$ cat src/rtl/odd_even_sort_ctrl_pkg.sv
// Shared types and default sizing for the odd-even transposition sorter.
package odd_even_sort_ctrl_pkg;

    localparam int DEF_N = 8;
    localparam int DEF_W = 8;

    typedef enum logic [1:0] {
        ST_IDLE  = 2'd0,
        ST_SORT  = 2'd1,
        ST_DRAIN = 2'd2
    } state_e;

endpackage

$ cat src/rtl/odd_even_sort_ctrl_if.sv
// Load/drain bus of the sorter plus its status flags.
// Valid/ready: a word moves on every rising clk where valid and ready are both 1;
// the sender holds data stable while valid is high and ready is low.
interface odd_even_sort_ctrl_if #(
    parameter int W = 8
) ();

    logic         in_valid;
    logic         in_ready;
    logic [W-1:0] in_data;
    logic         out_valid;
    logic         out_ready;
    logic [W-1:0] out_data;
    logic         busy;
    logic         sort_done;

    modport master (
        output in_valid,
        output in_data,
        output out_ready,
        input  in_ready,
        input  out_valid,
        input  out_data,
        input  busy,
        input  sort_done
    );

    modport slave (
        input  in_valid,
        input  in_data,
        input  out_ready,
        output in_ready,
        output out_valid,
        output out_data,
        output busy,
        output sort_done
    );

endinterface

$ cat src/rtl/cmp_swap_cell.sv
// Unsigned compare-and-swap of one adjacent pair; equal values pass straight through.
module cmp_swap_cell #(
    parameter int W = 8
) (
    input  logic [W-1:0] a,
    input  logic [W-1:0] b,
    output logic [W-1:0] lo,
    output logic [W-1:0] hi,
    output logic         swapped
);

    assign swapped = (a > b);
    assign lo      = swapped ? b : a;
    assign hi      = swapped ? a : b;

endmodule

$ cat src/rtl/odd_even_sort_ctrl.sv
// Loads N words, sorts them ascending with one odd-even transposition phase per
// cycle, then drains them in order over a valid/ready stream.
module odd_even_sort_ctrl
    import odd_even_sort_ctrl_pkg::*;
#(
    parameter int N = DEF_N,
    parameter int W = DEF_W
) (
    input  logic                 clk,
    input  logic                 reset,
    odd_even_sort_ctrl_if.slave  bus,
    output state_e               state_o
);

    localparam int             IW   = $clog2(N);
    localparam logic [IW-1:0]  LAST = IW'(N - 1);

    state_e        state_q, state_d;
    logic [IW-1:0] idx_q, idx_d;
    logic [IW-1:0] phase_q, phase_d;
    logic          swap_prev_q, swap_prev_d;
    logic [W-1:0]  slot_q [N];
    logic [W-1:0]  slot_d [N];

    logic [W-1:0]  cell_lo [N-1];
    logic [W-1:0]  cell_hi [N-1];
    logic [N-2:0]  cell_sw;
    logic [W-1:0]  phase_out [N];
    logic          phase_swapped;
    logic          sort_exit;
    logic          in_fire;
    logic          out_fire;

    for (genvar i = 0; i < N - 1; i++) begin : g_cell
        cmp_swap_cell #(.W(W)) u_cell (
            .a       (slot_q[i]),
            .b       (slot_q[i+1]),
            .lo      (cell_lo[i]),
            .hi      (cell_hi[i]),
            .swapped (cell_sw[i])
        );
    end

    // Even phases take cells 0,2,4..; odd phases take cells 1,3,5..; the
    // selected pairs never overlap, so each slot has at most one writer.
    always_comb begin
        phase_out     = slot_q;
        phase_swapped = 1'b0;
        for (int i = 0; i < N - 1; i++) begin
            if ((i % 2) == int'(phase_q[0])) begin
                phase_out[i]   = cell_lo[i];
                phase_out[i+1] = cell_hi[i];
                phase_swapped  = phase_swapped | cell_sw[i];
            end
        end
    end

    // Two consecutive quiet phases cover both pair alignments: the array is sorted.
    assign sort_exit = (state_q == ST_SORT) &&
                       ((phase_q == LAST) ||
                        ((phase_q != '0) && !phase_swapped && !swap_prev_q));

    assign in_fire  = (state_q == ST_IDLE)  && bus.in_valid;
    assign out_fire = (state_q == ST_DRAIN) && bus.out_ready;

    always_ff @(posedge clk or negedge reset) begin
        if (!reset) begin
            state_q     <= ST_IDLE;
            idx_q       <= '0;
            phase_q     <= '0;
            swap_prev_q <= 1'b0;
            for (int i = 0; i < N; i++) slot_q[i] <= '0;
        end else begin
            state_q     <= state_d;
            idx_q       <= idx_d;
            phase_q     <= phase_d;
            swap_prev_q <= swap_prev_d;
            slot_q      <= slot_d;
        end
    end

    always_comb begin
        state_d     = state_q;
        idx_d       = idx_q;
        phase_d     = phase_q;
        swap_prev_d = swap_prev_q;
        slot_d      = slot_q;
        case (state_q)
            ST_IDLE: begin
                if (in_fire) begin
                    slot_d[idx_q] = bus.in_data;
                    if (idx_q == LAST) begin
                        idx_d       = '0;
                        phase_d     = '0;
                        swap_prev_d = 1'b0;
                        state_d     = ST_SORT;
                    end else begin
                        idx_d = idx_q + 1'b1;
                    end
                end
            end
            ST_SORT: begin
                slot_d      = phase_out;
                swap_prev_d = phase_swapped;
                if (sort_exit) begin
                    phase_d = '0;
                    state_d = ST_DRAIN;
                end else begin
                    phase_d = phase_q + 1'b1;
                end
            end
            ST_DRAIN: begin
                if (out_fire) begin
                    if (idx_q == LAST) begin
                        idx_d   = '0;
                        state_d = ST_IDLE;
                    end else begin
                        idx_d = idx_q + 1'b1;
                    end
                end
            end
            default: begin
                state_d = ST_IDLE;
                idx_d   = '0;
                phase_d = '0;
            end
        endcase
    end

    always_comb begin
        bus.in_ready  = (state_q == ST_IDLE);
        bus.out_valid = (state_q == ST_DRAIN);
        bus.out_data  = (state_q == ST_DRAIN) ? slot_q[idx_q] : '0;
        bus.busy      = (state_q != ST_IDLE);
        bus.sort_done = sort_exit;
    end

    assign state_o = state_q;

endmodule

$ cat src/flat_wrapper.sv
// flat-port wrapper written by rule: the top's interface ports become plain ports
module odd_even_sort_ctrl_flat import odd_even_sort_ctrl_pkg::*;
#(
    parameter int N = DEF_N,
    parameter int W = DEF_W
)
  (clk, reset, state_o, bus_in_valid, bus_in_data, bus_out_ready, bus_in_ready, bus_out_valid, bus_out_data, bus_busy, bus_sort_done);
  odd_even_sort_ctrl_if #(.W(W)) bus_i ();
  input  logic clk;
  input  logic reset;
  output state_e state_o;
  input wire logic [$bits(bus_i.in_valid)-1:0] bus_in_valid;
  input wire logic [$bits(bus_i.in_data)-1:0] bus_in_data;
  input wire logic [$bits(bus_i.out_ready)-1:0] bus_out_ready;
  output wire logic [$bits(bus_i.in_ready)-1:0] bus_in_ready;
  output wire logic [$bits(bus_i.out_valid)-1:0] bus_out_valid;
  output wire logic [$bits(bus_i.out_data)-1:0] bus_out_data;
  output wire logic [$bits(bus_i.busy)-1:0] bus_busy;
  output wire logic [$bits(bus_i.sort_done)-1:0] bus_sort_done;
  assign bus_i.in_valid = bus_in_valid;
  assign bus_i.in_data = bus_in_data;
  assign bus_i.out_ready = bus_out_ready;
  assign bus_in_ready = bus_i.in_ready;
  assign bus_out_valid = bus_i.out_valid;
  assign bus_out_data = bus_i.out_data;
  assign bus_busy = bus_i.busy;
  assign bus_sort_done = bus_i.sort_done;
  odd_even_sort_ctrl #(.N(N), .W(W)) u_core (.clk(clk), .reset(reset), .bus(bus_i), .state_o(state_o));
endmodule
$ cat config.mk
export PLATFORM = asap7
export DESIGN_NAME = odd_even_sort_ctrl_flat
export DESIGN_NICKNAME = d
export VERILOG_FILES = /design/src/rtl/odd_even_sort_ctrl_pkg.sv /design/src/rtl/odd_even_sort_ctrl_if.sv /design/src/rtl/cmp_swap_cell.sv /design/src/rtl/odd_even_sort_ctrl.sv /design/src/flat_wrapper.sv
export SDC_FILE = /design/constraint.sdc
export NUM_CORES = 1
export LEC_CHECK = 0
export ABC_AREA = 1
export BUFFER_PORTS_ARGS = -buffer_cell BUFx2_ASAP7_75t_R
export CAP_MARGIN = 10
export CORE_AREA = 0.5 0.5 16.3 16.5
export CORNER = BC
export CTS_BUF_LIST = BUFx2_ASAP7_75t_R
export DETAILED_ROUTE_END_ITERATION = 6
export DIE_AREA = 0 0 16.8 17
export PLACE_DENSITY_LB_ADDON = 0.3
export SYNTH_ARGS = -nofsm -noshare
export SYNTH_HDL_FRONTEND = slang
export SYNTH_SLANG_ARGS = --single-unit
$ cat constraint.sdc
# times in ps, capacitances in fF
create_clock -name clk -period 300 [get_ports clk]
set_input_delay 60 -clock clk [delete_from_list [all_inputs] [get_ports clk]]
set_output_delay 60 -clock clk [all_outputs]
set_load 10 [all_outputs]
Word-level counts from Yosys, hierarchy flattened --
Cells that the tools add are included. W data, S select, Z words.
Cells by class: add/subtract/negate cells 2, $lt $le $gt $ge 9, eq/ne operators 19, multiplexer cells 54, bitwise operators 9, reductions and logical operators 25
Operators with widths (number):
- $mux W8 | 18
- $pmux W64 S2 | 1
- $mux W16 | 7
- $bwmux W64 | 1
- $mux W64 | 1
- $gt A8 B8 Y1 | 7
- $reduce_and A4 Y1 | 8
- $bmux W8 S3 | 1
- $demux W8 S3 | 1
- $mux W3 | 6
- $pmux W3 S3 | 2
- $ne A3 B2 Y1 const B | 4
- $mux W2 | 5
- $mux W1 | 9
- $ne A3 B3 Y1 const B | 3
- $reduce_and A3 Y1 | 3
- $ne A2 B1 Y1 const B | 4
- $ne A2 B2 Y1 const B | 4
- $add A3 B1 Y3 const B | 2
- $eq A3 B3 Y1 const B | 2
- $logic_and A1 B1 Y1 | 6
- $or A1 B1 Y1 | 6
- $pmux W2 S3 | 1
- $reduce_and A5 Y1 | 1
- other kinds (12) | 15
Storage, ports and cells: bits in registers 73, word-level logic and storage cells 130

Logic depth before layout (Yosys ltp) --
word-level depth 21, depth in mapped cells 14

Cells and area by module --
A second synthesis with hierarchy kept.
Second synthesis, totals: cells, all modules 1419, area, all modules 165.848 um^2
Modules (own cells, without submodules):
- odd_even_sort_ctrl | times used 1, cells an instance 663, area an instance 83.893 um^2
- cmp_swap_cell | times used 7, cells an instance 108, area an instance 11.708 um^2

Worst setup path before layout --
Ideal clock, no wire load.
kind flip-flop to output port, from register u_core.slot_q[32] in the netlist's numbering, to output port bus_sort_done, arrival time 223.4 ps, data required time 240.0 ps, slack 16.6 ps, cell stages (with the launch flop) 14, buffers on the path 0, cells stage by stage DFFASRHQNx1 INVx1 NOR2x1 NOR2x1 NAND2x1 NOR2x1 INVx1 NOR2x1 AOI21x1 NOR2x1 NAND2x1 AOI21x1 OAI21x1 INVx1
On the way: longest elaborated chain between the ends 16, elaborated cells on any way between the ends 17, those cells by class order compare (2); mux (5); bitwise (5); reduce/logical (5)
Ends and longest elaborated chain:
- start: declaration | line odd_even_sort_ctrl.sv:22 | logic [W-1:0] slot_q [N];
- start signal: assignment | line odd_even_sort_ctrl.sv:78 | slot_q <= slot_d;
- $gt A8 B8 Y1 | line cmp_swap_cell.sv:12 | assign swapped = (a > b);
- $or A1 B1 Y1 | line odd_even_sort_ctrl.sv:53 | phase_swapped = phase_swapped | cell_sw[i];
- $mux W1 | line odd_even_sort_ctrl.sv:50 | if ((i % 2) == int'(phase_q[0])) begin
- $or A1 B1 Y1 | line odd_even_sort_ctrl.sv:53
- $mux W1 * | line odd_even_sort_ctrl.sv:50
- $or A1 B1 Y1 | line odd_even_sort_ctrl.sv:53
- $mux W1 * | line odd_even_sort_ctrl.sv:50
- $or A1 B1 Y1 | line odd_even_sort_ctrl.sv:53
- $mux W1 * | line odd_even_sort_ctrl.sv:50
- $or A1 B1 Y1 | line odd_even_sort_ctrl.sv:53
- $mux W1 * | line odd_even_sort_ctrl.sv:50
- $logic_not A1 Y1 * | line odd_even_sort_ctrl.sv:61 | ((phase_q != '0) && !phase_swapped && !swap_prev_q));
- $logic_and A1 B1 Y1 * (2 in a row) | line odd_even_sort_ctrl.sv:61
- $logic_or A1 B1 Y1 * | line odd_even_sort_ctrl.sv:60 | ((phase_q == LAST) ||
- $logic_and A1 B1 Y1 * | line odd_even_sort_ctrl.sv:59 | assign sort_exit = (state_q == ST_SORT) &&
- end: declaration | line flat_wrapper.sv:19 | output wire logic [$bits(bus_i.sort_done)-1:0] bus_sort_done;
Mark *: on every way between the ends. The rest lies on a longest branch, timed or not.

Final worst setup path --
from register u_core.slot_q[31] in the netlist's numbering, to output port bus_sort_done
On the way: longest elaborated chain between the ends 14, elaborated cells on any way between the ends 15, those cells by class order compare (2); mux (4); bitwise (4); reduce/logical (5)
Ends and longest elaborated chain (line):
- $gt A8 B8 Y1 | cmp_swap_cell.sv:12
- $or A1 B1 Y1 | odd_even_sort_ctrl.sv:53
- $mux W1 | odd_even_sort_ctrl.sv:50
- $or A1 B1 Y1 | odd_even_sort_ctrl.sv:53
- $mux W1 * | odd_even_sort_ctrl.sv:50
- $or A1 B1 Y1 | odd_even_sort_ctrl.sv:53
- $mux W1 * | odd_even_sort_ctrl.sv:50
- $or A1 B1 Y1 | odd_even_sort_ctrl.sv:53
- $mux W1 * | odd_even_sort_ctrl.sv:50
- $logic_not A1 Y1 * | odd_even_sort_ctrl.sv:61
- $logic_and A1 B1 Y1 * (2 in a row) | odd_even_sort_ctrl.sv:61
- $logic_or A1 B1 Y1 * | odd_even_sort_ctrl.sv:60
- $logic_and A1 B1 Y1 * | odd_even_sort_ctrl.sv:59
Marked as above.

==> impl_metrics.env <==
export IMPL_wl_um=2840
export IMPL_tightest_slew_ps=115
export IMPL_drc=0
export IMPL_final_nets=1123
export IMPL_arrival_ps=276
export IMPL_r2r_end="u_core.slot_q[48]$_DFFE_PN0P_"
export IMPL_synth_area_per_cell_um2=0.120
export IMPL_holdBufCountCts=0
export IMPL_synth_seq_area_share_pct=25.2
export IMPL_crit_type="register to output port"
export IMPL_cp_max_fo=4
export IMPL_portBuffers=25
export IMPL_cp_end_kind="output port"
export IMPL_hold_violations=0
export IMPL_hp_class="primary input to async pin"
export IMPL_globalplace_congestion=0.581
export IMPL_netlist_instances=911
export IMPL_crit_chain="XOR2x1, NOR2x2, NAND2x1, OAI21x1, INVx1, AOI21x1, NOR2x1, NAND2x1, AOI21x1, OAI21x1, INVx1, BUFx6f"
export IMPL_yosys_register_bits=73
export IMPL_ant_nets=0
export IMPL_setup_tns_ps=-35.6
export IMPL_synthXorXnorAreaFrac_pct=5.90
export IMPL_die_y_um=17
export IMPL_synth_top_cell_by_area="DFFASRHQNx1"
export IMPL_ys_flop_type="DFFASRHQNx1"
export IMPL_synthDominantCellAreaShare_pct=25.2
export IMPL_path_clk_slew_ps=28
export IMPL_vdd_drop_max_mv=9.56
export IMPL_yosys_area_share_adder_pct=0.239
export IMPL_synthTopCellsByArea="DFFASRHQNx1, NOR2x1, NAND2x1, AO221x1, AO32x1"
export IMPL_post_drt_wl_per_cell_um=2.30
export IMPL_setup_slack_ps=-35.6
export IMPL_syn_to_final_growth_pct=17.2
export IMPL_root_buffer="BUFx2"
export IMPL_fillCellCount=1326
export IMPL_yosysMostFrequentCell="NOR2x1"
export IMPL_drt_iter0_markers=264
export IMPL_grtUsageTotal_pct=12.2
export IMPL_grt_pass1_vias=8038
export IMPL_async_flop_share_pct=100
export IMPL_yosys_area_share_simple_pct=28.1
export IMPL_r2r_start="u_core.slot_q[59]$_DFFE_PN0P_"
export IMPL_num_vias=9239
export IMPL_cap_violations=0
export IMPL_fin_crit_ps=336
export IMPL_numCtsBuffers=9
export IMPL_synth_comb_area_leader="compound AO/OA/AOI/OAI gates"
export IMPL_coreArea_um2=250
export IMPL_die_x_um=16.8
export IMPL_final_util_pct=51.4
export IMPL_clock_fmax_mhz=2980
export IMPL_drive_gt1_share_pct=30.4
export IMPL_synth_compound_area_share_pct=29.9
export IMPL_clk_latency_ps=49
export IMPL_drt_pass1_iterations=4
export IMPL_p_leak_nw=78.7
export IMPL_fin_skew_ps=4.51
export IMPL_insertedDiodeCount=0
export IMPL_critPathRequiredTime_ps=240
export IMPL_worstRegToRegCells=13
export IMPL_multi_input_area_um2=71.6
export IMPL_start_util_pct=43.8
export IMPL_grt_pass1_wl_um=4330
export IMPL_p_per_area_mw_per_mm2=39800
export IMPL_critPathSlowestCell="DFFASRHQNx1"
export IMPL_mappedNetlistArea_um2=110
export IMPL_regToRegSetupSlack_ps=26
export IMPL_setup_violations=1
export IMPL_dp_hpwl_um=2100
export IMPL_grt_max_degree=51
export IMPL_rsz0062_at_grt="true"
export IMPL_synth_common_cells="NOR2x1, INVx1, NAND2x1"
export IMPL_viasPerCell=7.49
export IMPL_clk_path_buf_depth=2
export IMPL_core_rowCount=59
export IMPL_violations="setup timing"
export IMPL_yosysWarnings=1
export IMPL_slew_headroom_pct=64.0
export IMPL_maxSlewViolCount=0
export IMPL_status="complete, but fails checks"
export IMPL_clkSinkCount=73
export IMPL_fin_crit_sh_pct=112
export IMPL_tritoncts="done"
export IMPL_die_area_um2=286
export IMPL_regArea_um2=27.7
export IMPL_cpPeakStageDelay_ps=60
export IMPL_overflow=0
export IMPL_synth_cell_type_count=35
export IMPL_pin_count=26
export IMPL_crit_buf_inv=3
export IMPL_critPathTopFamily="flip-flops"
export IMPL_h_tree_depth=3
export IMPL_start_kind="register"
power by group:
group / internal [mW] / switching (mW) / total, mW
logic: 1.78 / 2.35 / 4.14
clock network: 0.0505 / 0.134 / 0.185
registers: 0.583 / 0.215 / 0.797
routing by layer:
metal / global-route usage [%] / up-vias / routed length [um]
M5: 2.42 / 0 / 52
M1: - / 3431 / -
M6: 0 / 0 / 0
M3: 25.6 / 691 / 1450
M2: 29.0 / 5057 / 1000
M4: 2.34 / 60 / 338
M7: 0 / - / 0
area by class of cell:
class	count	share of cell area [%]
Inverter	116	4.14
Tie cell	73	2.48
Multi-Input combinational cell	659	55.6
Clock buffer	10	0.567
Tap cell	118	2.67
Clock inverter	5	0.238
Sequential cell	73	21.5
Timing Repair Buffer	179	12.8
placed cells by master, fill, tap and decap left out:
cell	Yosys	final
AND2x2	16	13
AND2x4	1	4
AND3x1	50	48
AND3x4	0	2
AO21x1	54	54
AO21x2	2	2
AO221x1	50	50
AO22x1	1	1
AO32x1	47	47
AOI211x1	2	2
AOI21x1	35	35
AOI22x1	9	9
BUFx2	33	26
BUFx3	12	145
BUFx4f	7	2
BUFx6f	10	16
DFFASRHQNx1	73	73
INVx1	111	99
INVx2	5	21
INVx3	0	1
MAJx2	2	2
NAND2x1	111	109
NAND2x2	10	12
NAND3x1	10	10
NAND3x2	1	1
NOR2x1	122	118
NOR2x2	6	13
OA21x2	40	40
OAI21x1	42	42
OAI22x1	2	2
OR2x2	3	3
TIEHIx1	1	73
XNOR2x1	1	1
XNOR2x2	12	12
XOR2x1	3	3
XOR2x2	24	24
repair_timing:
action,4_1_cts,5_1_grt
setup buffers,48,25
pin swaps,33,29
setup endpoints to repair,9,9
gates resized for setup,39,20
cloned,3,0
through the flow:
step           power, mW  worst slack (ps)  std cells  hold WS [ps]  area (um2)
2_1_floorplan       4.03              16.6        983          43.1         113
3_3_place_gp        4.50              8.85       1142          48.4         119
3_5_place_dp        4.52              7.40       1142          49.5         119
4_1_cts             4.98             -36.8       1208          15.7         126
5_1_grt             5.28             -47.8       1233          13.5         129
6_report            5.12             -35.6       1233          13.9         129
kinds of logic (layout without fill, tap and decap cells):
kind of cell,count (synthesis),after routing
simple gates,330,333
fa+ha+maj,2,2
other cells,1,73
compound gates,284,284
xor+xnor,40,40
buf+inv,181,310
flops,73,73
registers in the layout, indices dropped and copies added (netlist names):
name and count:
u_core.state_o 2, u_core.idx_q 3, u_core.swap_prev_q 1, u_core.slot_q 64, u_core.phase_q 3
worst reg2reg max path, stage delays in order, from the launching register on:
cell,delay (ps)
DFFASRHQNx1,54
INVx1,24
NOR2x1,13
AOI21x1,13
AOI21x1,11
INVx1,10
NAND2x1,8
AOI21x1,16
BUFx3,17
BUFx3,13
OAI22x1,9
OR2x2,36
NAND2x1,19
OA21x2,17
worst max-delay path by stage:
stage | startpoint | to | slack (ps) | cells past startpoint
2_1_floorplan | u_core.slot_q[32]$_DFFE_PN0P_ | bus_sort_done | 17 | 13
3_3_place_gp | u_core.slot_q[57]$_DFFE_PN0P_ | bus_sort_done | 9 | 14
3_5_place_dp | u_core.slot_q[57]$_DFFE_PN0P_ | bus_sort_done | 7 | 14
4_1_cts | u_core.slot_q[46]$_DFFE_PN0P_ | bus_sort_done | -37 | 12
5_1_grt | u_core.slot_q[35]$_DFFE_PN0P_ | bus_sort_done | -48 | 13
6_report | u_core.slot_q[31]$_DFFE_PN0P_ | bus_sort_done | -36 | 12
No activity file was read; power rests on OpenSTA's default activity.
